### src/rtl/lane_sync_deser.sv
// Multi-lane serial deserializer: comma-based frame alignment, odd-parity checking
// and per-lane HUNT/LOCKING/SYNC state with registered payload, valid, error and active outputs.
module lane_sync_deser #(
  parameter int unsigned          DATA_SIZE  = 8,
  parameter int unsigned          LANES      = 2,
  parameter logic [DATA_SIZE-1:0] COMMA      = DATA_SIZE'(8'hBC),
  parameter int unsigned          SYNC_COUNT = 4,
  parameter int unsigned          ERR_LIMIT  = 3
) (
  input  logic                         clk,
  input  logic                         reset,
  input  logic [LANES-1:0]             serial_in,
  output logic [LANES*DATA_SIZE-1:0]   data_out,
  output logic [LANES-1:0]             valid_out,
  output logic [LANES-1:0]             active,
  output logic [LANES-1:0]             error_out
);

  localparam int unsigned FRAME_W = DATA_SIZE + 1;
  localparam int unsigned CNT_W   = $clog2(FRAME_W);
  localparam int unsigned LIM_W   = 4;

  localparam logic [FRAME_W-1:0] COMMA_FRAME = {COMMA, ~^COMMA};
  localparam logic [CNT_W-1:0]   LAST_BIT    = CNT_W'(DATA_SIZE);
  localparam logic [LIM_W-1:0]   SYNC_CNT    = LIM_W'(SYNC_COUNT);
  localparam logic [LIM_W-1:0]   ERR_LIM     = LIM_W'(ERR_LIMIT);

  typedef enum logic [1:0] {
    HUNT    = 2'd0,
    LOCKING = 2'd1,
    SYNC    = 2'd2
  } lane_state_e;

  for (genvar i = 0; i < LANES; i++) begin : g_lane
    lane_state_e          state;
    logic [FRAME_W-1:0]   shreg;
    logic [CNT_W-1:0]     bit_cnt;
    logic [LIM_W-1:0]     comma_cnt;
    logic [LIM_W-1:0]     err_cnt;
    logic [DATA_SIZE-1:0] data_q;
    logic                 valid_q;
    logic                 active_q;
    logic                 err_q;

    logic boundary;
    logic is_comma;
    logic parity_ok;

    // shreg holds the frame completed on the previous edge; it is judged one edge later
    assign boundary  = (bit_cnt == LAST_BIT);
    assign is_comma  = (shreg == COMMA_FRAME);
    assign parity_ok = ^shreg;

    always_ff @(posedge clk or negedge reset) begin
      if (!reset) begin
        state     <= HUNT;
        shreg     <= '0;
        bit_cnt   <= '0;
        comma_cnt <= '0;
        err_cnt   <= '0;
        data_q    <= '0;
        valid_q   <= 1'b0;
        active_q  <= 1'b0;
        err_q     <= 1'b0;
      end else begin
        shreg   <= {shreg[FRAME_W-2:0], serial_in[i]};
        valid_q <= 1'b0;
        err_q   <= 1'b0;
        bit_cnt <= boundary ? '0 : bit_cnt + CNT_W'(1);

        case (state)
          HUNT: begin
            if (is_comma) begin
              bit_cnt   <= '0;
              comma_cnt <= LIM_W'(1);
              err_cnt   <= '0;
              if (SYNC_CNT == LIM_W'(1)) begin
                state    <= SYNC;
                active_q <= 1'b1;
              end else begin
                state <= LOCKING;
              end
            end
          end

          LOCKING: begin
            if (boundary) begin
              if (is_comma) begin
                comma_cnt <= comma_cnt + LIM_W'(1);
                if (comma_cnt + LIM_W'(1) == SYNC_CNT) begin
                  state    <= SYNC;
                  active_q <= 1'b1;
                end
              end else begin
                state     <= HUNT;
                comma_cnt <= '0;
                bit_cnt   <= '0;
              end
            end
          end

          SYNC: begin
            if (boundary) begin
              if (is_comma) begin
                err_cnt <= '0;
              end else if (parity_ok) begin
                data_q  <= shreg[FRAME_W-1:1];
                valid_q <= 1'b1;
                err_cnt <= '0;
              end else begin
                err_q <= 1'b1;
                if (err_cnt + LIM_W'(1) == ERR_LIM) begin
                  state     <= HUNT;
                  active_q  <= 1'b0;
                  err_cnt   <= '0;
                  comma_cnt <= '0;
                  bit_cnt   <= '0;
                end else begin
                  err_cnt <= err_cnt + LIM_W'(1);
                end
              end
            end
          end

          default: begin
            state    <= HUNT;
            active_q <= 1'b0;
          end
        endcase
      end
    end

    assign data_out[i*DATA_SIZE +: DATA_SIZE] = data_q;
    assign valid_out[i] = valid_q;
    assign active[i]    = active_q;
    assign error_out[i] = err_q;
  end

endmodule

### config.mk
export PLATFORM = asap7
export DESIGN_NAME = lane_sync_deser
export DESIGN_NICKNAME = d
export VERILOG_FILES = /design/src/rtl/lane_sync_deser.sv
export SDC_FILE = /design/constraint.sdc
export NUM_CORES = 1
export LEC_CHECK = 0
export BUFFER_PORTS_ARGS = -buffer_cell BUFx2_ASAP7_75t_R
export CORE_MARGIN = 1
export CORE_UTILIZATION = 60
export CORNER = TC
export CTS_CLUSTER_SIZE = 40
export DETAILED_ROUTE_END_ITERATION = 10
export GPL_TIMING_DRIVEN = 0
export PLACE_DENSITY = 0.81
export RECOVER_POWER = 100
export SYNTH_ARGS = -nofsm -noshare
export SYNTH_HDL_FRONTEND = slang
export SYNTH_SLANG_ARGS = --single-unit
### constraint.sdc
# times in ps, capacitances in fF
create_clock -name clk -period 420 [get_ports clk]
set_clock_uncertainty 20 [all_clocks]
set_input_delay 84 -clock clk [delete_from_list [all_inputs] [get_ports clk]]
set_output_delay 84 -clock clk [all_outputs]
set_load 1 [all_outputs]
# Word-level counts from Yosys, hierarchy flattened
# Cells that the tools add are included.
[totals]
ff_bits = 68
input_bits = 4
output_inout_bits = 22
word_cells = 172
[op_classes]
add_sub_neg = 6
eq_ne = 30
n_mux = 96
bitwise_logic = 4
n_reduce_logical = 18
[op_table]
columns = ["cell", "count"]
rows = [
  ["two-way mux 4 bit", 40],
  ["one-hot mux 4 bit (3 select lines)", 4],
  ["two-way mux 2 bit", 16],
  ["inequality test 2 bit (second input constant)", 16],
  ["two-way mux 1 bit", 30],
  ["AND reduction 7 bit", 4],
  ["adder 4 x 1 -> 4 bit (second input constant)", 6],
  ["== test 9 bit (second input constant)", 2],
  ["parity 9 bit", 2],
  ["one-hot mux 4 bit (2 select lines)", 2],
  ["AND reduction 8 bit", 2],
  ["one-hot mux 2 bit (3 select lines)", 2],
  ["== test 4 x 2 -> 1 bit (second input constant)", 2],
  ["== test 4 x 3 -> 1 bit (second input constant)", 2],
  ["== test 4 bit (second input constant)", 2],
  ["AND reduction 4 bit", 2],
  ["inequality test 3 bit (second input constant)", 2],
  ["one-hot mux 1 bit (3 select lines)", 2],
  ["AND reduction 3 bit", 2],
  ["nonzero test 3 bit", 2],
  ["== test 2 x 1 -> 1 bit (second input constant)", 2],
  ["== test 2 bit (second input constant)", 2],
  ["logical NOT 2 bit", 2],
  ["inverter 1 bit", 4],
  ["nonzero test 2 bit", 2],
]

# Logic depth before layout (Yosys ltp)
# Gate-level depths: netlist (run 1).
[depth]
depth_word = 7
mapped_depth = 7
ltp_nobuf = 6

# Worst setup path after synthesis (run 1)
# Ideal clock, no wire load.
[synth_timing]
path_type = "register -> register"
from = "register g_lane[1].shreg[7]"
to = "register g_lane[1].err_cnt[1]"
setup_time_ps = 27.8
arrival_time_ps = 269.1
required_ps = 372.2
path_slack_ps = 103.1
stages_incl_launch_ff = 7
path_buffers = 0
period_less_slack_ps = 316.9
path_cell_list = "DFFASRHQNx1 -> XNOR2x1 -> XNOR2x1 -> XNOR2x1 -> XNOR2x2 -> OR4x1 -> AOI22x1"
[synth_between]
elab_chain_len = 5
word_cells_on_any_way = 8
cone_classes = "2 x eq/ne; 4 x mux; 2 x reduce/logical"
[synth_rtl]
columns = ["item", "line_no", "source"]
rows = [
  ["start, declared", "36", "logic [FRAME_W-1:0] shreg;"],
  ["start signal, assigned", "66", "shreg <= {shreg[FRAME_W-2:0], serial_in[i]};"],
  ["parity 9 bit", "52", "assign parity_ok = ^shreg;"],
  ["two-way mux 4 bit", "106", "end else if (parity_ok) begin"],
  ["two-way mux 4 bit", "104", "if (is_comma) begin"],
  ["two-way mux 4 bit", "103", "if (boundary) begin"],
  ["one-hot mux 4 bit (2 select lines)", "71", "case (state)"],
  ["end signal, assigned", "119", "err_cnt <= err_cnt + LIM_W'(1);"],
  ["end, declared", "39", "logic [LIM_W-1:0] err_cnt;"],
]
# Parallel ways exist; a longest one is shown, timed or not. The select of a mux whose other input is x is not followed.
# A chain may end at the register's enable or synchronous reset.

# Final worst setup path (run 1)
[layout_timing]
from = "register g_lane[1].state[1]"
to = "register g_lane[1].data_q[0]"
[layout_between]
elab_chain_len = 2
[layout_rtl]
columns = ["item", "line_no", "source"]
rows = [
  ["start, declared", "35", "lane_state_e state;"],
  ["start signal, assigned", "56", "state <= HUNT;"],
  ["start signal, assigned", "78", "state <= SYNC;"],
  ["start signal, assigned", "81", "state <= LOCKING;"],
  ["== test 2 bit", "71", ""],
  ["AND reduction 4 bit (no source line)", "--", ""],
  ["end signal, assigned", "107", "data_q <= shreg[FRAME_W-1:1];"],
  ["end, declared", "40", "logic [DATA_SIZE-1:0] data_q;"],
]
# Every way passes these cells.

==> results of run 1 <==
## registers in the layout (all words and copies together), names as in the netlist
register and cells:
g_lane.valid_q 2, g_lane.active_q 2, g_lane.comma_cnt 8, g_lane.state 4, g_lane.bit_cnt 8, g_lane.shreg 18, g_lane.err_cnt 8, g_lane.data_q 16
g_lane.err_q 2
## layout by cell type, fill, tap and decap left out, types with 2 or more instances in the layout
cell type / synthesis / final
XOR2x2_ASAP7_75t_R: 6 / 6
OR5x1_ASAP7_75t_R: 2 / 2
INVx2_ASAP7_75t_R: 4 / 2
INVx5_ASAP7_75t_R: 0 / 2
TIEHIx1_ASAP7_75t_R: 1 / 68
AO221x1_ASAP7_75t_R: 5 / 5
NOR2x1_ASAP7_75t_R: 9 / 9
INVx1_ASAP7_75t_R: 61 / 63
BUFx2_ASAP7_75t_R: 12 / 52
AOI22x1_ASAP7_75t_R: 2 / 2
AOI21x1_ASAP7_75t_R: 7 / 7
XNOR2x1_ASAP7_75t_R: 6 / 6
AO22x1_ASAP7_75t_R: 2 / 2
BUFx3_ASAP7_75t_R: 4 / 2
OR4x1_ASAP7_75t_R: 8 / 9
AND5x1_ASAP7_75t_R: 3 / 3
OAI21x1_ASAP7_75t_R: 11 / 11
AOI211x1_ASAP7_75t_R: 3 / 3
INVx4_ASAP7_75t_R: 1 / 2
AND3x1_ASAP7_75t_R: 9 / 10
NAND2x1_ASAP7_75t_R: 11 / 12
XNOR2x2_ASAP7_75t_R: 12 / 12
AO21x1_ASAP7_75t_R: 14 / 14
AND4x1_ASAP7_75t_R: 11 / 11
BUFx10_ASAP7_75t_R: 0 / 2
OA21x2_ASAP7_75t_R: 23 / 23
OR2x2_ASAP7_75t_R: 6 / 6
AND2x2_ASAP7_75t_R: 14 / 14
OR3x1_ASAP7_75t_R: 23 / 24
AO211x2_ASAP7_75t_R: 4 / 4
DFFASRHQNx1_ASAP7_75t_R: 68 / 68
AO32x1_ASAP7_75t_R: 5 / 5
## worst register-to-register path, stage by stage, from the launching register on
cell                     delay, ps
DFFASRHQNx1_ASAP7_75t_R         60
BUFx2_ASAP7_75t_R               31
INVx1_ASAP7_75t_R               27
AND2x2_ASAP7_75t_R              31
NAND2x1_ASAP7_75t_R             34
NOR2x1_ASAP7_75t_R              49
NAND2x1_ASAP7_75t_R             56
OA21x2_ASAP7_75t_R              36
## worst paths after layout
path,to,slack [ps],cells after the start
hold / removal,g_lane[1].shreg[0],11,2
max in group asynchronous,g_lane[1].shreg[6],263,1
min in group asynchronous,g_lane[0].err_cnt[2],55,1
setup / recovery,g_lane[1].data_q[0],59,7
setup reg to reg,g_lane[1].data_q[0],59,7
hold reg to reg,g_lane[1].data_q[7],36,1
## through the flow
step	hold slack (ps)	power, uW	cells	worst slack [ps]	utilization (%)
after floorplan	36.1	312	428	103	-
after global placement	37.9	327	521	87.8	70.0
after detailed placement	38.2	330	521	89.0	70.0
after CTS	9.37	447	539	77.4	72.0
after global routing	2.96	460	539	45.2	71.7
final	10.6	446	539	59.1	71.7
## synth_stat cells (all sizes together) (2+ instances only)
library cell	instances
AND5	3
AO22	2
AOI211	3
XNOR2	18
AOI21	7
AOI22	2
AO32	5
AO21	15
AND3	10
INV	66
NOR2	9
OAI21	11
AND4	11
AND2	14
OR3	24
DFFASRHQN	68
OR4	9
AO211	4
OA21	23
XOR2	6
OR2	6
AO221	5
BUF	19
OR5	2
NAND2	13
## per-layer routing
metal / wire length (um) / global-route usage [%] / vias up / part of all wire (%)
M6: 0 / 0 / 0 / 0
M3: 438 / 16.7 / 149 / 53
M2: 306 / 17.6 / 1942 / 37
M4: 58 / 2.55 / 26 / 7.1
M1: - / - / 1338 / -
M7: 0 / 0 / - / 0
M5: 19 / 1.77 / 0 / 2.3
## power groups by stage
stage	registers, uW	clock network (uW)	logic (uW)
after floorplan	181	0	131
after global placement	183	0	143
after detailed placement	184	0	146
after CTS	179	121	146
after global routing	181	127	152
final	179	121	146
## area by class of cell
class                      count  area [um^2]
clock inverter                 4        0.365
tap                           68         1.98
fill                         457         24.4
sequential                    68         25.8
buffer                        19         1.49
inverter                      66         2.96
tie                           68         2.97
clock buffer                  12         1.14
multi-input combinational    207         23.2
timing repair buffer          27         1.97
## cells by family after synthesis
family,count (synthesis)
other,1
xor gates and xnor gates,24
DFF,68
and+or+nand+nor,103
AOI/OAI and AO/OA,80
buffers and inverters,85
## timing repair
action | CTS | global route
hold endpoints to repair | 2 | 0
setup endpoints to repair | 0 | 0
hold buffers | 2 | 0
resized for setup | 0 | 0
==> impl_metrics.csv, run 1 <==
group,metric,value,unit
drt,routed-via-count,3455,
critical_path,path_cells,"BUFx2 -> INVx1 -> AND2x2 -> NAND2x1 -> NOR2x1 -> NAND2x1 -> OA21x2",
place,io_buffers,25,
floorplanning,die_width,11.5,um
yosys,synth_fa_ha_area_share,0,%
min_path,worst_hold_startpoint,"serial_in[1]",
power_and_ir_drop,power_density,7210,mW/mm^2
timing,upper_clock_frequency_limit,2770,MHz
yosys,post_synth_inst_count,361,
critical_path,worstSetupPathType,"reg -> reg",
critical_path,max_stage_delay,60,ps
yosys,netlist_top_cells_area,"DFFASRHQNx1_ASAP7_75t_R, INVx1_ASAP7_75t_R, OA21x2_ASAP7_75t_R, OR3x1_ASAP7_75t_R, XNOR2x2_ASAP7_75t_R",
yosys,synth-async-reset-ratio,100,%
critical_path,start_kind,"flop",
yosys,yosys.area_share.simple,18.2,%
timing,final_hold_violating_endpoints,0,
drt,via_per_inst,6.41,
grt,grt_overflow,0,
power_and_ir_drop,power.share.combinational,32.7,%
power_and_ir_drop,power.ir.vdd_worst,4060,uV
yosys,avgSynthCellArea,0.149,um^2
yosys,ys_types,43,
grt,grt_pass1_vias,3248,
timing,worst-slew-pin-transition,294,ps
run,max_cap_violations,0,
drt,wl_per_cell,1.53,um
critical_path,cp_slowest_cell,"DFFASRHQNx1_ASAP7_75t_R",
drt,route.detailed.drc,0,
timing,final.setup.tns,0,ps
clock_tree,ctsHtreeMaxLevel,3,
timing,max_slew_margin,8.15,%
power_and_ir_drop,sequentialPowerShare,40.2,%
place,finalWeightedCongestion,0.537,
place,hpwl,602,um
timing,drv_slew,0,
final_layout,layout-drive-gt1-share,28.7,%
yosys,postSynthRegisterBits,68,
timing,setup_viol,0,
clock_tree,tritoncts,"done",
floorplanning,fp.dieArea,131,um^2
grt,grt_first_pass_wirelength,1400,um
drt,drt_first_pass_iters,3,
critical_path,crit_top_cell,"NAND2x1_ASAP7_75t_R",
power_and_ir_drop,switchingPower,172,uW
clock_tree,cts_inserted_buffers,9,
floorplanning,io_pins,26,
yosys,synthDominantCellAreaShare,48.0,%
timing,period_minus_slack,361,ps
outcome,outcome,"complete, no violations",
clock_tree,clkSlewWorstSetupHoldPaths,37,ps
final_layout,layout.nets,470,
clock_tree,ctsRootBufferMaster,"BUFx2_ASAP7_75t_R",
timing,setup_repair_after_global_routing_missed_its_margin,"no",
drt,initialDrtViolationCount,65,
floorplanning,starting_utilization_of_the_core_area,62.2,%
power_and_ir_drop,p_leak,0.0447,uW
clock_tree,clk-insertion-delay-late,65,ps
critical_path,critical_path.reg2reg.startpoint,"g_lane[1].state[1]",
floorplanning,core-area,86.3,um^2
min_path,type_of_the_tightest_min_delay_check,"in -> reg",
yosys,yosys.area_share.xor_xnor,7.33,%
yosys,synth.yosys.seq_area_share,48.0,%
clock_tree,cts_setup_buffers,0,
yosys,synth_top_area_cell,"DFFASRHQNx1_ASAP7_75t_R",
power_and_ir_drop,netSwitchingFraction,38.6,%
clock_tree,ctsLongestPathBuffers,2,
critical_path,critPathRequiredTime,447,ps
critical_path,crit_arrival,388,ps
critical_path,setup.worst_path.end_class,"flop",
critical_path,cp.buffers_inverters,2,
yosys,synth_top_flop_cell,"DFFASRHQNx1_ASAP7_75t_R",
grt,track_usage,7.89,%
critical_path,cp_top_family,"simple AND/OR/NAND/NOR gates",
drt,route.final.wire_length,822,um
final_layout,antennaDiodeCount,0,
timing,final_min_period_over_clock_period,85.9,%
floorplanning,dieHeight,11.5,um
place,post_detailed_placement_cell_area,60.4,um^2
yosys,synth-warning-count,1,
drt,drtAntennaViolNets,0,
grt,maximum_number_of_pins_on_one_net_before_global_route_repair,69,
critical_path,maximum_net_fanout_on_the_critical_path,9,
power_and_ir_drop,internal_power,274,uW
power_and_ir_drop,p_clk_share,27.1,%
final_layout,flow.area_growth_from_synthesis,15.2,%
yosys,synth_compound_gate_area_share,17.9,%
final_layout,design_area,61.8,um^2
clock_tree,clock-sinks,68,
floorplanning,placement_rows,34,
critical_path,critPathLaunch,"g_lane[1].state[1]",
yosys,mappedNetlistArea,53.7,um^2
yosys,largest_family_of_logic_cells_by_synthesized_area,"simple AND/OR/NAND/NOR gates",
No activity file was read; power rests on OpenSTA's default activity.
==> run 2: changes to the inputs <==
--- a/config.mk
+++ b/config.mk
@@ -5,8 +5,9 @@
 export SDC_FILE = /design/constraint.sdc
 export NUM_CORES = 1
 export LEC_CHECK = 0
+export ABC_AREA = 1
 export BUFFER_PORTS_ARGS = -buffer_cell BUFx2_ASAP7_75t_R
-export CORE_MARGIN = 1
+export CORE_MARGIN = 1.2
 export CORE_UTILIZATION = 60
 export CORNER = TC
 export CTS_CLUSTER_SIZE = 40
==> impl_metrics.csv, run 2 <==
group,metric,value,unit
yosys,synth-async-reset-ratio,100,%
place,finalWeightedCongestion,0.535,
final_layout,flow.area_growth_from_synthesis,13.7,%
yosys,netlist_top_cells_area,"DFFASRHQNx1_ASAP7_75t_R, NAND2x1_ASAP7_75t_R, NOR2x1_ASAP7_75t_R, INVx1_ASAP7_75t_R, OAI21x1_ASAP7_75t_R",
power_and_ir_drop,p_clk_share,16.7,%
timing,worst-slew-pin-transition,292,ps
power_and_ir_drop,switchingPower,278,uW
timing,final_critical_path_setup_slack,40.7,ps
power_and_ir_drop,power.total,650,uW
final_layout,layout-drive-gt1-share,18.9,%
place,hpwl,620,um
critical_path,max_stage_delay,84,ps
final_layout,most-common-layout-cells,"INVx1_ASAP7_75t_R, DFFASRHQNx1_ASAP7_75t_R, TIEHIx1_ASAP7_75t_R",
final_layout,layout_top_registers,"g_lane.shreg x18, g_lane.data_q x16",
grt,maximum_number_of_pins_on_one_net_before_global_route_repair,69,
drt,drt_first_pass_iters,4,
drt,via_per_inst,5.85,
min_path,min_to,"g_lane[1].shreg[0]",
clock_tree,clkSlewWorstSetupHoldPaths,36,ps
grt,grt_first_pass_wirelength,1390,um
floorplanning,starting_utilization_of_the_core_area,61.8,%
critical_path,cp_slowest_cell,"DFFASRHQNx1_ASAP7_75t_R",
clock_tree,tritoncts,"done",
yosys,synth.top_cells.by_count,"INVx1_ASAP7_75t_R, DFFASRHQNx1_ASAP7_75t_R, NAND2x1_ASAP7_75t_R, NOR2x1_ASAP7_75t_R, OAI21x1_ASAP7_75t_R",
yosys,synth_top_flop_cell,"DFFASRHQNx1_ASAP7_75t_R",
power_and_ir_drop,sequentialPowerShare,37.0,%
critical_path,reg2reg_depth,8,
clock_tree,cts.repair.resized,0,
power_and_ir_drop,netSwitchingFraction,42.8,%
drt,wl_per_cell,1.37,um
drt,m4_wirelength,44,um
power_and_ir_drop,p_leak,0.0417,uW
critical_path,critPathRequiredTime,449,ps
final_layout,register_ranked_first_by_flip_flop_count,"g_lane.shreg",
critical_path,reg2reg_slack,41,ps
min_path,worstHoldPathCells,2,
floorplanning,placement_rows,35,
drt,wl_m3,441,um
min_path,type_of_the_tightest_min_delay_check,"in -> reg",
drt,routed-via-count,3412,
timing,setup_viol,0,
drt,drt-m2-wl,282,um
drt,initialDrtViolationCount,27,
final_layout,largest_register_ffs,18,
critical_path,start_kind,"flop",
drt,route.detailed.drc,0,
power_and_ir_drop,power.ir.vdd_worst,4520,uV
final_layout,layout_commonest_cell,"INVx1_ASAP7_75t_R",
clock_tree,cts_setup_buffers,0,
drt,drtAntennaViolNets,0,
timing,final_min_period_over_clock_period,90.3,%
final_layout,layout.nets,513,
final_layout,antennaDiodeCount,0,
drt,route.final.wire_length,796,um
power_and_ir_drop,power.share.combinational,46.3,%
yosys,ys_types,30,
yosys,synth-warning-count,1,
critical_path,worstSetupPathType,"reg -> reg",
place,io_buffers,25,
floorplanning,core-area,90.8,um^2
grt,grt_overflow,0,
critical_path,regToRegEndpoint,"g_lane[1].data_q[6]",
power_and_ir_drop,power_density,10200,mW/mm^2
yosys,post_synth_inst_count,404,
yosys,avgSynthCellArea,0.139,um^2
timing,max_slew_margin,8.68,%
timing,upper_clock_frequency_limit,2640,MHz
critical_path,setup.worst_path.end_class,"flop",
critical_path,critical_path.reg2reg.startpoint,"g_lane[1].shreg[6]",
run,max_cap_violations,0,
yosys,mappedNetlistArea,56.1,um^2
grt,grt_pass1_vias,3296,
clock_tree,ctsHtreeMaxLevel,3,
clock_tree,clk-insertion-delay-late,66,ps
grt,track_usage,7.08,%
floorplanning,die_width,12.1,um
critical_path,path_cells,"XNOR2x1 -> XOR2x1 -> XOR2x1 -> XOR2x2 -> NOR2x1 -> BUFx2 -> NAND2x2 -> OA21x2",
outcome,outcome,"complete, no violations",
timing,final_hold_violating_endpoints,0,
yosys,synthDominantCellAreaShare,45.9,%
timing,setup_repair_after_global_routing_missed_its_margin,"no",
critical_path,crit_arrival,408,ps
clock_tree,ctsLongestPathBuffers,2,
place,minimum_setup_slack_after_placement,69.4,ps
final_layout,finalNonFillerCells,583,
timing,drv_slew,0,
place,dp.cells,566,
yosys,post-synth-top-count-cell,"INVx1_ASAP7_75t_R",
timing,final.setup.tns,0,ps
yosys,synth_top_area_cell,"DFFASRHQNx1_ASAP7_75t_R",
yosys,postSynthRegisterBits,68,
floorplanning,dieHeight,12.1,um
critical_path,crit_top_cell,"XOR2x1_ASAP7_75t_R",
final_layout,num-fill-cells,459,
floorplanning,fp.dieArea,146,um^2
clock_tree,cts_inserted_buffers,9,
critical_path,maximum_net_fanout_on_the_critical_path,10,
final_layout,finish.utilization,70.3,%
clock_tree,clock-sinks,68,
timing,period_minus_slack,379,ps
floorplanning,io_pins,26,
power_and_ir_drop,internal_power,371,uW
min_path,worst_hold_startpoint,"serial_in[1]",
yosys,synth.yosys.seq_area_share,45.9,%
clock_tree,ctsRootBufferMaster,"BUFx2_ASAP7_75t_R",
-- run 2: power by group through the flow --
stage / clock [uW] / combinational, uW / sequential, uW
final: 109 / 301 / 240
after global routing: 115 / 319 / 244
after CTS: 110 / 304 / 241
after global placement: 0 / 297 / 245
after floorplan: 0 / 263 / 242
after detailed placement: 0 / 302 / 246
-- run 2: critical path: cells and delay by family, from the launching register on --
| family | cells | cell delay (ps) |
|---|---|---|
| buf+inv | 1 | 49 |
| xor+xnor | 4 | 135 |
| simple gates | 2 | 49 |
| compound gates | 1 | 23 |
| flops | 1 | 84 |
-- run 2: cells by family after synthesis --
family | synth area share [%]
and+or+nand+nor | 27.0
buffers and inverters | 8.50
DFF | 45.9
AOI/OAI and AO/OA | 11.2
xor gates and xnor gates | 7.33
other | 0.0780
-- run 2: how the worst max path moves through the flow --
stage               cells past startpoint               start                endpoint  slack, ps
finish                                  8  g_lane[1].shreg[6]     g_lane[1].data_q[6]         41
global route                            8  g_lane[1].shreg[2]  g_lane[1].comma_cnt[0]         31
CTS                                     8  g_lane[0].state[0]  g_lane[0].comma_cnt[0]         64
detailed placement                      8  g_lane[0].state[0]  g_lane[0].comma_cnt[0]         69
global placement                        8  g_lane[0].state[0]  g_lane[0].comma_cnt[0]         74
floorplan                               8  g_lane[1].shreg[2]     g_lane[1].data_q[6]         86
-- run 2: layout make-up --
cell class	instances	area (um^2)	area share, %
Buffer	9	0.656	1.03
Clock buffer	10	0.860	1.35
Clock inverter	5	0.437	0.685
Inverter	87	3.82	5.99
Multi-Input combinational cell	239	25.3	39.6
Sequential cell	68	25.8	40.4
Tap cell	70	2.04	3.20
Tie cell	68	2.97	4.66
Timing Repair Buffer	27	1.97	3.08
-- run 2: per-stage QoR --
| step | hold slack (ps) | area (um^2) |
|---|---|---|
| 2_1_floorplan | 37.5 | 59.0 |
| 3_3_place_gp | 41.0 | 62.9 |
| 3_5_place_dp | 40.6 | 62.9 |
| 4_1_cts | 7.84 | 64.3 |
| 5_1_grt | 4.59 | 63.8 |
| 6_report | 9.10 | 63.8 |
-- run 2: per-layer routing --
metal | track usage [%] | vias up | part of all wire, %
M4 | 1.54 | 26 | 5.5
M5 | 2.51 | 2 | 3.1
M7 | 0 | - | 0
M1 | - | 1366 | -
M3 | 15.8 | 137 | 55
M6 | 0 | 0 | 0.25
M2 | 14.5 | 1881 | 35
-- run 2: timing repair --
action | in CTS | in global routing
setup endpoints to repair | 0 | 0
endpoints found under the hold margin | 2 | 0
hold buffers | 2 | 0
==> run 3: changes to the inputs <==
--- a/config.mk
+++ b/config.mk
@@ -8,12 +8,11 @@
 export ABC_AREA = 1
 export BUFFER_PORTS_ARGS = -buffer_cell BUFx2_ASAP7_75t_R
 export CORE_MARGIN = 1.2
-export CORE_UTILIZATION = 60
+export CORE_UTILIZATION = 38
 export CORNER = TC
 export CTS_CLUSTER_SIZE = 40
 export DETAILED_ROUTE_END_ITERATION = 10
 export GPL_TIMING_DRIVEN = 0
-export PLACE_DENSITY = 0.81
 export RECOVER_POWER = 100
 export SYNTH_ARGS = -nofsm -noshare
 export SYNTH_HDL_FRONTEND = slang
==> impl_metrics.csv, run 3 (synthesized netlist as in run 2, its figures left out) <==
group,metric,value,unit
outcome,outcome,"complete, no violations",
drt,wl_per_cell,1.39,um
timing,setup_repair_after_global_routing_missed_its_margin,"no",
grt,maximum_number_of_pins_on_one_net_before_global_route_repair,69,
final_layout,finalNonFillerCells,605,
drt,route.final.wire_length,843,um
power_and_ir_drop,netSwitchingFraction,41.2,%
power_and_ir_drop,internal_power,397,uW
place,finalWeightedCongestion,0.515,
floorplanning,die_width,14.6,um
final_layout,flow.area_growth_from_synthesis,15.8,%
timing,worst-slew-pin-transition,136,ps
final_layout,regArea,25.8,um^2
place,hpwl,616,um
final_layout,multiInputGateArea,25.3,um^2
final_layout,finish.utilization,45.2,%
floorplanning,dieHeight,14.6,um
clock_tree,ctsHtreeMaxLevel,3,
drt,routed-via-count,3420,
timing,max_slew_margin,57.6,%
grt,grt_pass1_vias,3326,
grt,grt_overflow,0,
power_and_ir_drop,switchingPower,278,uW
final_layout,largest_register_ffs,18,
timing,setup_viol,0,
clock_tree,ctsLongestPathBuffers,2,
min_path,type_of_the_tightest_min_delay_check,"in -> async",
run,max_cap_violations,0,
final_layout,layout_commonest_cell,"INVx1_ASAP7_75t_R",
timing,final.setup.tns,0,ps
floorplanning,placement_rows,44,
floorplanning,starting_utilization_of_the_core_area,39.0,%
critical_path,setup.worst_path.end_class,"flop",
clock_tree,clock-sinks,68,
place,minimum_setup_slack_after_placement,68.3,ps
clock_tree,cts_setup_buffers,0,
power_and_ir_drop,p_clk_share,19.8,%
grt,grt_first_pass_wirelength,1460,um
final_layout,layout.nets,516,
critical_path,worstSetupPathType,"reg -> reg",
critical_path,critPathRequiredTime,447,ps
clock_tree,ctsHoldBuffers,2,
clock_tree,clkSlewWorstSetupHoldPaths,23,ps
power_and_ir_drop,power.share.combinational,44.5,%
drt,via_per_inst,5.65,
power_and_ir_drop,sequentialPowerShare,35.7,%
floorplanning,core-area,144,um^2
clock_tree,clk-insertion-delay-late,64,ps
drt,drtAntennaViolNets,0,
clock_tree,ctsRootBufferMaster,"BUFx4_ASAP7_75t_R",
power_and_ir_drop,p_leak,0.0425,uW
clock_tree,cts_inserted_buffers,9,
timing,whs,15.0,ps
timing,upper_clock_frequency_limit,2620,MHz
place,io_buffers,25,
final_layout,num-fill-cells,728,
clock_tree,cts.repair.resized,0,
floorplanning,fp.dieArea,212,um^2
place,dp.cells,584,
final_layout,layout_top_registers,"g_lane.shreg x18, g_lane.data_q x16",
floorplanning,io_pins,26,
timing,final_critical_path_setup_slack,38.2,ps
critical_path,crit_arrival,409,ps
final_layout,layout-drive-gt1-share,19.5,%
timing,final_hold_violating_endpoints,0,
drt,drt_first_pass_iters,3,
final_layout,register_ranked_first_by_flip_flop_count,"g_lane.shreg",
drt,initialDrtViolationCount,63,
timing,final_min_period_over_clock_period,90.9,%
clock_tree,tritoncts,"done",
power_and_ir_drop,power_density,10400,mW/mm^2
critical_path,maximum_net_fanout_on_the_critical_path,10,
drt,route.detailed.drc,0,
final_layout,most-common-layout-cells,"INVx1_ASAP7_75t_R, DFFASRHQNx1_ASAP7_75t_R, TIEHIx1_ASAP7_75t_R",
timing,period_minus_slack,382,ps
critical_path,start_kind,"flop",
timing,drv_slew,0,
final_layout,antennaDiodeCount,0,
grt,track_usage,5.28,%
power_and_ir_drop,power.ir.vdd_worst,2410,uV
-- run 3: worst max-delay path: stages (launching register included) --
cell	delay (ps)
DFFASRHQNx1_ASAP7_75t_R	79
XOR2x1_ASAP7_75t_R	37
XOR2x1_ASAP7_75t_R	30
XOR2x1_ASAP7_75t_R	31
XOR2x2_ASAP7_75t_R	42
NOR2x1_ASAP7_75t_R	35
BUFx2_ASAP7_75t_R	50
NAND2x2_ASAP7_75t_R	15
OA21x2_ASAP7_75t_R	23
-- run 3: layout make-up --
cell class	count	area share, %
Buffer	9	1.01
Tie cell	68	4.58
Clock buffer	11	2.00
Timing Repair Buffer	30	3.37
Clock inverter	5	0.628
Inverter	87	5.88
Multi-Input combinational cell	239	38.9
Tap cell	88	3.95
Sequential cell	68	39.7
-- run 3: final timing paths --
| path | startpoint | end | slack (ps) | cells after the start |
|---|---|---|---|---|
| worst max-delay path | g_lane[1].shreg[2] | g_lane[1].data_q[6] | 38 | 8 |
| worst min-delay path | reset | g_lane[0].comma_cnt[2] | 15 | 2 |
| worst max register to register | g_lane[1].shreg[2] | g_lane[1].data_q[6] | 38 | 8 |
| worst min register to register | g_lane[0].shreg[4] | g_lane[0].shreg[5] | 39 | 1 |
| max in group asynchronous | reset | g_lane[1].data_q[4] | 175 | 4 |
| min in group clk | serial_in[1] | g_lane[1].shreg[0] | 16 | 2 |
-- run 3: power groups by stage --
stage	registers, uW	logic [uW]	clock network (uW)
2_1_floorplan	242	263	0
6_report	241	300	134
3_5_place_dp	246	303	0
3_3_place_gp	245	301	0
4_1_cts	242	304	137
5_1_grt	245	319	144
-- run 3: metrics by stage --
| step | power, uW | area (um^2) |
|---|---|---|
| after floorplan | 505 | 59.0 |
| after global placement | 546 | 63.4 |
| after detailed placement | 549 | 63.4 |
| after CTS | 683 | 65.3 |
| after global routing | 707 | 65.0 |
| final | 675 | 65.0 |
-- run 3: per-layer routing --
layer  vias up  routed length, um  global-route usage [%]
M1        1374                  -                       -
M2        1911                339                    11.1
M3         111                438                    10.8
M4          24                 48                    2.45
M5           0                 16                    1.35
M6           0                  0                       0
M7           -                  0                       0
